==> src/rtl/register_dump.sv <==
// -----------------------------------------------------------------------------
// register_dump
//
// Sequenced reader for the register block's two combinational read ports.
// A start pulse sweeps registers 0..NUM_REGS-1 two at a time. Each pair is
// captured from read_data1/read_data2, then streamed out one word at a time
// over a valid/ready handshake, tagged with its register index. hold (equal
// to busy) tells the write-side logic to keep regWrite low during the sweep.
//
// Optional feature macro: REGDUMP_CHECKSUM_EN
//   When defined, one extra word follows the last register. It carries the
//   32-bit wrapping sum of all swept words, with out_idx = 0 and out_last = 1.
//   When undefined, out_last marks register NUM_REGS-1.
//
// Parameters
//   NUM_REGS   registers swept; must be even and in 2..32
//
// Ports
//   clk         in   rising-edge clock
//   rst_n       in   synchronous active-low reset
//   start       in   sweep request; only honoured in IDLE
//   read_reg1   out  [4:0]  read port 1 address (even register of the pair)
//   read_reg2   out  [4:0]  read port 2 address (odd register of the pair)
//   read_data1  in   [31:0] read port 1 data, combinational on read_reg1
//   read_data2  in   [31:0] read port 2 data, combinational on read_reg2
//   hold        out  write hold-off for the register block (== busy)
//   busy        out  sweep in progress
//   done        out  one-cycle pulse when a sweep completes
//   out_data    out  [31:0] streamed word
//   out_idx     out  [4:0]  register index of out_data
//   out_last    out  final word of the sweep
//   out_valid   out  out_data/out_idx/out_last are valid
//   out_ready   in   consumer accepts the word
// -----------------------------------------------------------------------------
module register_dump #(
   parameter int NUM_REGS = 32
) (
   input  logic        clk,
   input  logic        rst_n,
   input  logic        start,
   output logic [4:0]  read_reg1,
   output logic [4:0]  read_reg2,
   input  logic [31:0] read_data1,
   input  logic [31:0] read_data2,
   output logic        hold,
   output logic        busy,
   output logic        done,
   output logic [31:0] out_data,
   output logic [4:0]  out_idx,
   output logic        out_last,
   output logic        out_valid,
   input  logic        out_ready
);

   if ((NUM_REGS < 2) || (NUM_REGS > 32) || ((NUM_REGS % 2) != 0)) begin : g_bad_num_regs
      $error("register_dump: NUM_REGS must be even and in 2..32");
   end

   // Start index of the final pair; idx equal to this means idx+2 >= NUM_REGS.
   localparam logic [4:0] LAST_PAIR = 5'(NUM_REGS - 2);

`ifdef REGDUMP_CHECKSUM_EN
   localparam logic LAST_ON_REG = 1'b0;
`else
   localparam logic LAST_ON_REG = 1'b1;
`endif

   typedef enum logic [2:0] {
      S_IDLE   = 3'd0,
      S_FETCH  = 3'd1,
      S_SEND_A = 3'd2,
      S_SEND_B = 3'd3,
      S_DONE   = 3'd4,
      S_CHK    = 3'd5
   } state_t;

   state_t      state;
   logic [4:0]  idx;
   logic [31:0] word_b;
   logic        last_pair;
   logic        xfer;

`ifdef REGDUMP_CHECKSUM_EN
   logic [31:0] csum;
`endif

   assign last_pair = (idx == LAST_PAIR);
   assign xfer      = out_valid & out_ready;
   assign hold      = busy;

   // out_data doubles as the A capture register: it is loaded from read_data1
   // at the end of FETCH and shown unchanged throughout SEND_A.
   always_ff @(posedge clk) begin
      if (!rst_n) begin
         state     <= S_IDLE;
         idx       <= '0;
         word_b    <= '0;
         read_reg1 <= '0;
         read_reg2 <= '0;
         busy      <= 1'b0;
         done      <= 1'b0;
         out_data  <= '0;
         out_idx   <= '0;
         out_last  <= 1'b0;
         out_valid <= 1'b0;
`ifdef REGDUMP_CHECKSUM_EN
         csum      <= '0;
`endif
      end else begin
         case (state)
            S_IDLE: begin
               if (start) begin
                  state     <= S_FETCH;
                  idx       <= 5'd0;
                  read_reg1 <= 5'd0;
                  read_reg2 <= 5'd1;
                  busy      <= 1'b1;
`ifdef REGDUMP_CHECKSUM_EN
                  csum      <= '0;
`endif
               end
            end

            // Addresses were set up on entry, so the read ports are settled
            // here; capture both words and present the even one.
            S_FETCH: begin
               word_b    <= read_data2;
               out_data  <= read_data1;
               out_idx   <= idx;
               out_last  <= 1'b0;
               out_valid <= 1'b1;
               state     <= S_SEND_A;
`ifdef REGDUMP_CHECKSUM_EN
               csum      <= csum + read_data1 + read_data2;
`endif
            end

            S_SEND_A: begin
               if (xfer) begin
                  out_data <= word_b;
                  out_idx  <= idx + 5'd1;
                  out_last <= last_pair & LAST_ON_REG;
                  state    <= S_SEND_B;
               end
            end

            S_SEND_B: begin
               if (xfer) begin
                  if (!last_pair) begin
                     idx       <= idx + 5'd2;
                     read_reg1 <= idx + 5'd2;
                     read_reg2 <= idx + 5'd3;
                     out_valid <= 1'b0;
                     out_last  <= 1'b0;
                     state     <= S_FETCH;
                  end else begin
`ifdef REGDUMP_CHECKSUM_EN
                     out_data  <= csum;
                     out_idx   <= 5'd0;
                     out_last  <= 1'b1;
                     state     <= S_CHK;
`else
                     read_reg1 <= '0;
                     read_reg2 <= '0;
                     out_valid <= 1'b0;
                     out_last  <= 1'b0;
                     busy      <= 1'b0;
                     done      <= 1'b1;
                     state     <= S_DONE;
`endif
                  end
               end
            end

`ifdef REGDUMP_CHECKSUM_EN
            S_CHK: begin
               if (xfer) begin
                  read_reg1 <= '0;
                  read_reg2 <= '0;
                  out_valid <= 1'b0;
                  out_last  <= 1'b0;
                  busy      <= 1'b0;
                  done      <= 1'b1;
                  state     <= S_DONE;
               end
            end
`endif

            // start is deliberately not looked at here: a request landing in
            // the completion cycle is dropped.
            S_DONE: begin
               done  <= 1'b0;
               state <= S_IDLE;
            end

            default: begin
               state     <= S_IDLE;
               busy      <= 1'b0;
               done      <= 1'b0;
               out_valid <= 1'b0;
               out_last  <= 1'b0;
               read_reg1 <= '0;
               read_reg2 <= '0;
            end
         endcase
      end
   end

endmodule

==> config.mk <==
export PLATFORM = asap7
export DESIGN_NAME = register_dump
export DESIGN_NICKNAME = d
export VERILOG_FILES = /design/src/rtl/register_dump.sv
export SDC_FILE = /design/constraint.sdc
export NUM_CORES = 1
export LEC_CHECK = 0
export BUFFER_PORTS_ARGS = -buffer_cell BUFx4_ASAP7_75t_R
export CAP_MARGIN = 15
export CORE_MARGIN = 3
export CORE_UTILIZATION = 27
export CORNER = TC
export DETAILED_ROUTE_END_ITERATION = 10
export HOLD_SLACK_MARGIN = 5.0
export PLACE_DENSITY = 0.48
export SLEW_MARGIN = 20
export SYNTH_ARGS = -nofsm -noshare
export SYNTH_HDL_FRONTEND = slang
export SYNTH_SLANG_ARGS = --single-unit
==> constraint.sdc <==
# times in ps, capacitances in fF
create_clock -name clk -period 270 [get_ports clk]
set_clock_uncertainty 5 [all_clocks]
set_input_delay 13.5 -clock clk [delete_from_list [all_inputs] [get_ports clk]]
set_output_delay 13.5 -clock clk [all_outputs]
set_load 5 [all_outputs]
Word level (Yosys, flattened, before mapping)
Cells that the tools add are included.
- input bits: 68
- register bits: 91
- eq/ne operators: 10
- add/sub/neg operators: 3
- bitwise logic cells: 5
- multiplexer cells: 31
- reduce and logical (&&, ||, !) cells: 15
- operator list (kind ; count):
    32-bit case mux with 2 select lines ; 1
    5-bit two-way mux ; 9
    32-bit two-way mux ; 1
    5-bit case mux with 3 select lines ; 2
    5-bit case mux with 2 select lines ; 2
    3-bit two-way mux ; 4
    3-bit case mux with 4 select lines ; 1
    3-bit AND reduction ; 4
    5-bit by 2-bit adder with 5-bit output (second input constant) ; 2
    2-bit inequality test (second input constant) ; 5
    1-bit case mux with 3 select lines ; 3
    3-bit OR reduction ; 3
    4-bit AND reduction ; 2
    1-bit two-way mux ; 7
    3-bit by 2-bit == test with 1-bit output (second input constant) ; 2
    5-bit by 1-bit adder with 5-bit output (second input constant) ; 1
    5-bit == test (second input constant) ; 1
    1-bit inverter ; 4
    2-bit AND reduction ; 2
    2-bit nonzero test ; 2
    3-bit by 1-bit == test with 1-bit output (second input constant) ; 1
    3-bit == test (second input constant) ; 1
    3-bit logical NOT ; 1
    1-bit case mux with 2 select lines ; 1
    other kinds (2) ; 2

Logic depth before layout (Yosys ltp)
Gate-level depths: netlist of run 1.
- depth after elaboration: 4
- depth in mapped cells: 7

Least setup slack after synthesis of run 1
Ideal clock, no wire load.
- path type: reg2reg
- start: register out_valid
- end: register read_reg1[2]
- buffers on the path: 1
- data required time: 247.1 ps
- data arrival time: 229.4 ps
- path slack: 17.6 ps
- period minus slack after synthesis: 252.4 ps
- setup time: 17.9 ps
- stages on the path, launching flop included: 7
- cells stage by stage: DFFHQNx1 -> INVx2 -> AO211x2 -> AO221x1 -> BUFx6f -> AND3x1 -> OA21x2
- longest elaborated chain between the ends: 3
- RTL lines (what ; RTL line ; RTL):
    start: declaration ; 51 ; output logic out_valid,
    start signal: assignment ; 105 ; out_valid <= 1'b0;
    start signal: assignment ; 131 ; out_valid <= 1'b1;
    start signal: assignment ; 153 ; out_valid <= 1'b0;
    1-bit AND ; 88 ; assign xfer = out_valid & out_ready;
    2-bit inequality test (no source line) ; - ;
    3-bit AND reduction (no source line) ; - ;
    end signal: assignment ; 151 ; read_reg1 <= idx + 5'd2;
    end: declaration ; 41 ; output logic [4:0] read_reg1,
Every way passes these cells.
A chain may end at the register's enable or synchronous reset.

Worst setup path after layout of run 1
- start: register state[2]
- end: register out_data[17]
- longest elaborated chain between the ends: 3
- RTL lines (what ; RTL line ; RTL):
    start: declaration ; 77 ; state_t state;
    start signal: assignment ; 95 ; state <= S_IDLE;
    start signal: assignment ; 113 ; state <= S_FETCH;
    start signal: assignment ; 132 ; state <= S_SEND_A;
    3-bit by 2-bit == test with 1-bit output / 3-bit by 1-bit == test with 1-bit output (equally long branches) ; 110 ; case (state)
    2-bit inequality test (no source line) / 2-bit nonzero test (equally long branches) ; - ;
    2-bit AND reduction (no source line) ; - ;
    end signal: assignment ; 128 ; out_data <= read_data1;
    end signal: assignment ; 140 ; out_data <= word_b;
    end: declaration ; 48 ; output logic [31:0] out_data,
Parallel ways exist; a longest one is shown, timed or not.

==> metrics.txt, run 1 <==
status=finished, final reports clean; detailed-route DRC error count=0; most frequent CP cell=BUFx6f; Die Y=20.85 um; final wirelength=roughly 1500 um; GP Congestion=approximately 0.5; CTS tree=built; max cap viols=0; Startpoint Class=flip-flop; Layout area overhead=40.22%; Final Instance Area=83.46 um2; asr flop ratio synth=0; period utilization=0.9716; relative slew slack=0.6699; Die Span X=20.85 um; vias per inst=slightly below 6; post-route ant nets=0; CTS H-tree lvls=3; Post-synth top cells=DFFHQNx1 (87), NAND2x1 (75), OA211x2 (70); final-stage net count=roughly 750; Syn Nets=between 500 and 600; diodes inserted=0; placed cell areas=around 74 um2; Vias=4596; GR M4 Demand/Resource=0.02589; global route hottest layer=M2; share of layout cells above drive strength 1=0.5329; Final Slew Violations=0; area leader, netlist=DFFHQNx1; Core Region=around 220 um2; CP Data Required Time=about 320 ps; mapped cell area=59.52 um2; Synth Instances=about 460; # port buffers=approximately 120; crit-path cells=BUFx6f -> NAND2x2 -> OR4x1 -> AND2x6 -> BUFx6f -> NAND2x1 -> OA211x2; count of state elements after synthesis=between 80 and 90; final setup violation count=0; WP data arrival=approximately 310 ps; Initial Util=0.2759; Synth cell types=34; post-DP HPWL=roughly 1200 um; Iteration-0 DRC Markers=approximately 100; prevailing post-synth register cell=DFFHQNx1; GR Util All Layers=0.04344; peak per-stage delay on the critical path=between 50 and 60 ps; Final min period=262.3 ps; I/O Pins=120; gr ovfl total=0; DRT M2 WL=557 um; CTS Buffer Depth=2; share of the synthesized area in the top cell type=0.4263; Power Dens Cells=22890 nW/um2; Slew @ Worst Pin=105.6 ps; Worst VDD drop=about 5.5 mV; vias in the first global route=around 4500; setup TNS=0 ps; Avg Inst Size Synth=0.1299 um2; GRT M3 Usage=0.07822; min-delay worst type=in2reg; CTS root buf=BUFx4; M4 wire length=roughly 170 um; die area=about 430 um2; Warnings, synthesis=1; most frequent cell after synthesis=DFFHQNx1; # clock sinks=87; Row Count=between 50 and 60; Setup Crit Path Kind=reg2reg; largest net degree at the start of global routing=65; first-pass GRT wire length=roughly 2400 um; top cells by area, synth=DFFHQNx1 (43%), OA211x2 (14%), NAND2x1 (11%), NOR2x1 (6.2%), AO21x1 (5.6%); slowest stage cell, crit path=DFFHQNx1; Detailed Routing Iterations Pass 1=4; RSZ-0062 raised after global routing=no; Worst Path Max Fanout=12; M2 Usage GRT=0.08256; Leakage=80.13 nW; Final Util=0.3869; worst-skew pair later-pin latency=65 ps; Hold Fails Final Rpt=0; WL/cell=about 1.9 um; fmax=about 3.8 GHz; Seq/Total Area, Yosys=0.4263; Reg2Reg Setup Slack=roughly 7.7 ps; Clock Pin Slew Worst Setup and Hold Paths=26 ps; CP Capture Type=flip-flop; number of buffers created by CTS=9; routed length on M3=663 um
[worst paths after layout]
| check | from | end | cells past startpoint |
|---|---|---|---|
| worst max-delay path | state[2] | out_data[17] | 7 |
| worst min register to register | out_last | out_last | 2 |
| worst max register to register | state[2] | out_data[17] | 7 |
| worst min-delay path | out_ready | out_valid | 5 |
[worst max-delay path, delay by kind of cell, from the launching register on]
kind | cells | cell delay (ps)
compound gates | 1 | 27
buf+inv | 2 | 52
simple gates | 4 | 103
flops | 1 | 56
[flip-flops by register name (all words and copies together) (netlist names)]
signal     count
idx            4
read_reg1      4
read_reg2      3
out_data      32
state          3
out_valid      1
busy           1
out_last       1
word_b        32
out_idx        5
done           1
[cell usage in the layout (no fill, tap or decap), types with 2 or more instances in the layout]
cell	Yosys	final
XOR2x2	2	2
DFFHQNx1	87	86
BUFx10	0	4
BUFx4	0	127
INVx1	54	54
INVx2	3	3
OR4x1	2	2
AND2x2	2	2
AND3x1	6	6
OR3x1	2	2
AO21x1	38	38
BUFx3	10	20
NOR2x1	42	42
AND4x1	2	2
NAND2x2	2	2
BUFx6f	5	10
AOI21x1	6	6
AO32x1	2	2
NAND2x1	75	75
OA21x2	12	12
BUFx2	18	100
OA211x2	70	70
[repair_timing]
action | in CTS | in global routing
setup endpoints to repair | 0 | 18
hold endpoints to repair | 67 | 0
setup buffers | 0 | 1
resized for setup | 0 | 3
hold buffers | 99 | 0
[logic make-up after synthesis]
family	share of synthesized area
AOI/OAI and AO/OA	0.2418
xor gates and xnor gates	0.005390
buffers and inverters	0.1124
DFF	0.4263
other	0.0007349
and+or+nand+nor	0.2134
[final cells by class]
type | count | area [um2]
Fill cell | 1078 | 132.3
Clock buffer | 15 | 2.158
Sequential cell | 87 | 25.38
Tie cell | 1 | 0.04374
Multi-Input combinational cell | 274 | 27.44
Inverter | 58 | 2.610
Tap cell | 108 | 3.149
Timing Repair Buffer | 248 | 22.67
[power by group]
group | switching (W) | leakage [nW] | internal [W] | total [W]
Clock | 0.000128 | 2.92 | 0.000153 | 0.000281
Combinational | 0.000472 | 57.7 | 0.000464 | 0.000936
Sequential | 0.0000922 | 19.5 | 0.000601 | 0.000693
[per-stage QoR]
stage                     std cells  power [W]  hold WS (ps)  worst slack [ps]
final                           791   0.001910         12.71             7.680
after global routing            791   0.001988         7.396            0.8474
after CTS                       790   0.001925         8.425             4.360
after detailed placement        676   0.001628         51.95             6.455
after global placement          676   0.001627         51.81             9.687
after floorplan                 458   0.001424         27.90             17.62
[routing by layer]
layer,vias to the layer above,part of all wire
M7,-,0
M6,0,0
M5,2,0.095
M4,89,0.11
M3,199,0.43
M2,2353,0.36
M1,1953,-
(Power assumes the default switching activity.)
==> run 2: changes to the inputs <==
--- a/config.mk
+++ b/config.mk
@@ -5,6 +5,7 @@
 export SDC_FILE = /design/constraint.sdc
 export NUM_CORES = 1
 export LEC_CHECK = 0
+export ABC_AREA = 1
 export BUFFER_PORTS_ARGS = -buffer_cell BUFx4_ASAP7_75t_R
 export CAP_MARGIN = 15
 export CORE_MARGIN = 3
==> run 2 against run 1 <==
Effect of this change:
- register-to-register slack got worse by 5 ps
- maximum frequency down 1.8%
- non-clock buffer count increased by 28
==> metrics.txt, run 2 <==
status=finished, final reports clean (unchanged); CTS root buf=BUFx4 (unchanged); I/O Pins=120 (unchanged); worst hold margin=12.35 ps (was 12.71 ps); post-DP HPWL=1228 um (was 1197 um); Slew @ Worst Pin=148.6 ps (was 105.6 ps); Fill cells=1087 (was 1078); Worst Path Max Fanout=49 (was 12); most frequent cell after synthesis=DFFHQNx1 (unchanged); Startpoint Class=flip-flop (unchanged); biggest regs=out_data: 32 flops, word_b: 32 flops, out_idx: 5 flops (unchanged); final std cells w/o fill=834 (was 791); Layout area overhead=45.58% (was 40.22%); CP Capture Type=flip-flop (unchanged); Die Y=20.92 um (was 20.85 um); CP Data Required Time=319 ps (about the same); Warnings, synthesis=1 (unchanged); commonest non-fill, non-tap cell in the layout=BUFx2 (was BUFx4); vias in the first global route=4748 (was 4518); DRT M2 WL=613 um (was 557 um); RSZ-0062 raised after global routing=no (unchanged); min-delay worst type=in2reg (unchanged); share of the synthesized area in the top cell type=0.4221 (was 0.4263); Synth Instances=468 (was 458); GR Util All Layers=0.04466 (was 0.04344); Post-synth top cells=DFFHQNx1 (87), NAND2x1 (81), INVx1 (62) (was DFFHQNx1 (87), NAND2x1 (75), OA211x2 (70)); asr flop ratio synth=0 (unchanged); Placed Instances=686 (was 676); CTS Buffer Depth=2 (unchanged); fmax=3.743 GHz (was 3.812 GHz); Syn Nets=536 (was 526); Core Region=216.5 um2 (was 215.7 um2); GP Congestion=0.5091 (was 0.5129); number of buffers created by CTS=9 (unchanged); prevailing post-synth register cell=DFFHQNx1 (unchanged); vias per inst=5.740 (was 5.810); Setup Crit Path Kind=reg2reg (unchanged); Detailed Routing Iterations Pass 1=3 (was 4); diodes inserted=0 (unchanged); Row Count=54 (unchanged); worst-skew pair later-pin latency=65 ps (about the same); M4 wire length=163 um (was 172 um); area leader, netlist=DFFHQNx1 (unchanged); Synth cell types=25 (was 34); top cells by area, synth=DFFHQNx1 (42%), NAND2x1 (12%), AOI21x1 (9.9%), OA21x2 (6.3%), OA211x2 (6.2%) (was DFFHQNx1 (43%), OA211x2 (14%), NAND2x1 (11%), NOR2x1 (6.2%), AO21x1 (5.6%)); Clock Pin Slew Worst Setup and Hold Paths=27 ps (was 26 ps); Worst VDD drop=3.820 mV (was 5.477 mV); mapped cell area=60.10 um2 (was 59.52 um2); Final min period=267.2 ps (was 262.3 ps); Final Slew Violations=0 (unchanged); final wirelength=1625 um (was 1541 um); relative slew slack=0.5356 (was 0.6699); CTS H-tree lvls=3 (unchanged); max cap viols=0 (unchanged); detailed-route DRC error count=0 (unchanged); # port buffers=118 (unchanged); die area=437.6 um2 (was 434.6 um2); first-pass GRT wire length=2454 um (was 2377 um); gr ovfl total=0 (unchanged); share of layout cells above drive strength 1=0.5399 (was 0.5329); routed length on M3=732 um (was 663 um); Vias=4787 (was 4596); Avg Inst Size Synth=0.1284 um2 (was 0.1299 um2); Seq/Total Area, Yosys=0.4221 (was 0.4263); count of state elements after synthesis=87 (unchanged); Die Span X=20.92 um (was 20.85 um); Hold Fails Final Rpt=0 (unchanged); final-stage net count=789 (was 747); # clock sinks=87 (unchanged); CTS tree=built (unchanged); post-route ant nets=0 (unchanged); final setup violation count=0 (unchanged); WL/cell=1.948 um (about the same); Initial Util=0.2776 (was 0.2759); most frequent cells in the layout=BUFx2 (131), BUFx4 (127), DFFHQNx1 (86) (was BUFx4 (127), BUFx2 (100), DFFHQNx1 (86)); Iteration-0 DRC Markers=84 (was 101); period utilization=0.9895 (was 0.9716); WP data arrival=316 ps (was 311 ps); largest net degree at the start of global routing=50 (was 65); Leakage=81.08 nW (was 80.13 nW); Power Dens Cells=17100 nW/um2 (was 22890 nW/um2); Pwr Total=0.001496 W (was 0.001910 W)
-- run 2: changes by cell type in the layout (fill, tap and decap cells not counted), sizes merged, moves of 2 or more --
| cell | delta |
|---|---|
| AND3 | -4 |
| AND4 | -2 |
| AO32 | -2 |
| AOI21 | +45 |
| BUF | +27 |
| INV | +11 |
| NAND2 | +13 |
| NOR2 | -28 |
| OA21 | +25 |
| OA211 | -38 |
| OAI21 | +5 |
| OR3 | -3 |
| OR4 | -2 |
| XOR2 | -2 |
-- run 2: worst paths after layout --
kind	from	endpoint	slack (ps)	depth (start not counted)
max	state[0]	word_b[29]	3	6
min	read_data2[29]	word_b[29]	12	4
max reg2reg	state[0]	word_b[29]	3	6
min reg2reg	out_idx[4]	out_idx[4]	48	1
-- run 2: report_power, final --
group	switching [W]	internal [W]	total (W)
Clock	0.000136	0.000134	0.000270
Sequential	0.0000502	0.000516	0.000566
Combinational	0.000354	0.000306	0.000660
-- run 2: cell families (layout without fill, tap and decap cells) --
family                 after synthesis  count (layout)  share of synthesized area
AND/OR/NAND/NOR                    112             112                     0.1793
buffers and inverters              101             359                     0.1012
other                                1               1                  0.0007278
AO/OA/AOI/OAI                      167             167                     0.2967
flip-flops                          87              87                     0.4221
-- run 2: critical path, stage by stage, from the launching register on --
cell and delay [ps]:
DFFHQNx2 72, BUFx3 27, NOR2x2 16, INVx2 16, BUFx10 33, NAND2x1 25, OA211x2 30
-- run 2: layout make-up --
type | count | area [um2] | share of cell area
tie cells | 1 | 0.04374 | 0.0004999
clock inverters | 2 | 0.2041 | 0.002333
repair buffers | 276 | 24.67 | 0.2820
clock buffers | 14 | 1.866 | 0.02133
inverters | 67 | 3.164 | 0.03616
multi-input cells | 279 | 29.01 | 0.3316
flip-flops and latches | 87 | 25.38 | 0.2901
well taps | 108 | 3.149 | 0.03599
-- run 2: repair_timing --
item | CTS | global route
setup endpoints to repair | 11 | 49
pin swaps | 0 | 2
hold endpoints to repair | 66 | 0
hold buffers | 130 | 0
gates resized for setup | 1 | 10
gates cloned | 0 | 0
setup buffers | 0 | 2
-- run 2: routing by layer --
layer | up-vias | part of all wire | GRT usage
M3 | 190 | 0.45 | 0.08489
M1 | 2016 | - | -
M2 | 2494 | 0.38 | 0.08784
M6 | 0 | 0 | 0
M4 | 85 | 0.10 | 0.02342
M7 | - | 0 | 0
M5 | 2 | 0.071 | 0.02332
-- run 2: through the flow --
stage / utilization / cell area [um2] / setup slack, ps / setup TNS [ps]
2_1_floorplan: - / 60.11 / 7.433 / 0
3_3_place_gp: 0.3477 / 75.28 / 2.509 / 0
3_5_place_dp: 0.3477 / 75.28 / -1.586 / -11.98
4_1_cts: 0.4011 / 86.84 / 5.060 / 0
5_1_grt: 0.4041 / 87.49 / 0.9083 / 0
6_report: 0.4041 / 87.49 / 2.842 / 0
==> run 3: changes to the inputs <==
==> constraint.sdc (replaced) <==
# times in ps, capacitances in fF
create_clock -name clk -period 269 [get_ports clk]
set_clock_uncertainty 5 [all_clocks]
set_input_delay 13.45 -clock clk [delete_from_list [all_inputs] [get_ports clk]]
set_output_delay 13.45 -clock clk [all_outputs]
set_load 5 [all_outputs]
==> run 3 against run 2 <==
Effect of this change:
- non-clock buffer count down 1
- global-route usage about the same
- power rose by 1.0%
- critical path type unchanged
- die area stayed put
- hold slack lost 0.54 ps
==> metrics.txt, run 3 (synthesized netlist as in run 2, its figures left out) <==
crit-path cells=BUFx6f -> NOR2x2 -> NAND2x2 -> NOR2x2 -> NOR2x2 -> NAND2x2 -> BUFx6f -> NAND2x1 -> AOI21x1 (was BUFx3 -> NOR2x2 -> INVx2 -> BUFx10 -> NAND2x1 -> OA211x2); pre-CTS setup slack=-2.631 ps (was -1.586 ps); M4 wire length=157 um (was 163 um); Detailed Routing Iterations Pass 1=3 (unchanged); Power Dens Cells=17310 nW/um2 (was 17100 nW/um2); Core Region=216.5 um2 (unchanged); largest net degree at the start of global routing=50 (unchanged); Layout area overhead=45.27% (was 45.58%); most frequent cells in the layout=BUFx2 (132), BUFx4 (127), DFFHQNx1 (86) (was BUFx2 (131), BUFx4 (127), DFFHQNx1 (86)); Die Span X=20.92 um (unchanged); GP Congestion=0.5090 (was 0.5091); vias per inst=5.802 (was 5.740); RSZ-0062 raised after global routing=yes (was no); Worst VDD drop=3.483 mV (was 3.820 mV); relative slew slack=0.5180 (was 0.5356); # port buffers=118 (unchanged); Flop pwr share=0.375 (was 0.379); number of buffers created by CTS=9 (unchanged); Iteration-0 DRC Markers=97 (was 84); worst-skew pair later-pin latency=66 ps (was 65 ps); Final min period=262.4 ps (was 267.2 ps); GR Util All Layers=0.04444 (was 0.04466); Die Y=20.92 um (unchanged); clock group share of total power=0.192 (was 0.180); final-stage net count=788 (was 789); Final Instance Area=87.31 um2 (was 87.49 um2); Slew @ Worst Pin=154.2 ps (was 148.6 ps); final wirelength=1630 um (was 1625 um); DRT M2 WL=633 um (was 613 um); share of layout cells above drive strength 1=0.5310 (was 0.5399); CTS tree=built (unchanged); routed length on M3=707 um (was 732 um); I/O Pins=120 (unchanged); Final Util=0.4032 (was 0.4041); fmax=3.812 GHz (was 3.743 GHz); combinational share of power=0.433 (was 0.441); CP Buf/Inv Count=2 (was 3); biggest regs=out_data: 32 flops, word_b: 32 flops, out_idx: 5 flops (unchanged); Vias=4833 (was 4787); Hold Crit Depth=4 (unchanged); Net Sw Power=0.0005395 W (was 0.0005399 W); Top delay family on crit path=simple AND/OR/NAND/NOR gates (was buffers and inverters); CTS root buf=BUFx4 (unchanged); Final Slew Violations=0 (unchanged); CTS Buffer Depth=2 (unchanged); final setup violation count=0 (unchanged); post-DP HPWL=1229 um (was 1228 um); setup TNS=0 ps (unchanged); slowest stage cell, crit path=DFFHQNx2 (unchanged); first-pass GRT wire length=2445 um (was 2454 um); post-route ant nets=0 (unchanged); period utilization=0.9753 (was 0.9895); final worst slack=6.649 ps (was 2.842 ps); Sw Ratio=0.3569 (was 0.3609); Clock Pin Slew Worst Setup and Hold Paths=28 ps (was 27 ps); placed cell areas=75.28 um2 (unchanged); min-delay worst type=in2reg (unchanged); Startpoint Class=flip-flop (unchanged); max cap viols=0 (unchanged); peak per-stage delay on the critical path=78 ps (was 72 ps); Placed Instances=686 (unchanged); gr ovfl total=0 (unchanged); Setup Crit Path Kind=reg2reg (unchanged); CP Data Required Time=316 ps (was 319 ps); die area=437.6 um2 (unchanged); commonest non-fill, non-tap cell in the layout=BUFx2 (unchanged); Leakage=81.11 nW (was 81.08 nW); vias in the first global route=4700 (was 4748); Pint=0.0009721 W (was 0.0009562 W); final std cells w/o fill=833 (was 834); Fill cells=1100 (was 1087); Row Count=54 (unchanged); diodes inserted=0 (unchanged); CTS H-tree lvls=3 (unchanged); WL/cell=1.957 um (was 1.948 um); most frequent CP cell=NOR2x2; R2R depth=9 (was 6); detailed-route DRC error count=0 (unchanged); # clock sinks=87 (unchanged); WP depth=9 (was 6); Initial Util=0.2776 (unchanged); status=finished, final reports clean (unchanged); Hold Fails Final Rpt=0 (unchanged); CP Capture Type=flip-flop (unchanged); WP data arrival=309 ps (was 316 ps); Worst Path Max Fanout=5 (was 49)
[run 3: cell count changes in the layout (fill, tap and decap cells not counted)]
| cell | change |
|---|---|
| BUFx10 | -1 |
| BUFx2 | +1 |
| BUFx24 | +1 |
| INVx6 | +2 |
| BUFx4f | -1 |
| NAND2x2 | -6 |
| NAND2x1 | +6 |
| BUFx6f | +1 |
| INVx3 | +1 |
| INVx5 | -3 |
| BUFx3 | -2 |
[run 3: cell type report]
type	count	area (um2)	share of cell area
sequential	87	25.38	0.2907
timing repair buffer	275	24.64	0.2822
inverter	67	3.178	0.03641
clock buffer	14	2.056	0.02355
clock inverter	2	0.1895	0.002171
multi-input combinational	279	28.66	0.3283
tap	108	3.149	0.03607
tie	1	0.04374	0.0005010
[run 3: power by group through the flow]
stage          logic [W]  clock network [W]  registers, W
5_1_grt         0.000690           0.000308      0.000572
2_1_floorplan   0.000463                  0      0.000579
4_1_cts         0.000660           0.000296      0.000567
6_report        0.000655           0.000290      0.000567
3_5_place_dp    0.000626                  0      0.000585
3_3_place_gp    0.000624                  0      0.000585
[run 3: path summary, 6_finish.rpt]
check,slack [ps],start,end
setup / recovery,7,state[0],read_reg1[3]
hold / removal,12,read_data2[10],word_b[10]
hold reg to reg,48,out_idx[4],out_idx[4]
setup reg to reg,7,state[0],read_reg1[3]
[run 3: per-layer routing]
layer	vias to the layer above	part of all wire	GRT usage
M7	-	0	0
M6	0	0	0
M5	4	0.080	0.02559
M4	99	0.096	0.02253
M3	180	0.43	0.08259
M2	2536	0.39	0.08821
M1	2014	-	-
[run 3: worst min-delay path, delay by kind of cell]
| family | cells | cell delay (ps) |
|---|---|---|
| buffers and inverters | 3 | 56 |
| AOI/OAI and AO/OA | 1 | 29 |
[run 3: what timing repair did]
item | 4_1_cts | 5_1_grt
setup buffers | 0 | 1
endpoints found under the setup margin | 31 | 49
cloned | 0 | 0
pin swaps | 0 | 3
resized for setup | 1 | 7
hold buffers | 130 | 0
hold endpoints to repair | 66 | 0
[run 3: metrics by stage]
stage                     hold WS, ps  power, W
after floorplan                 27.85  0.001042
after global placement          48.13  0.001209
after detailed placement        48.73  0.001211
after CTS                       8.456  0.001524
after global routing            6.280  0.001570
final                           11.81  0.001512
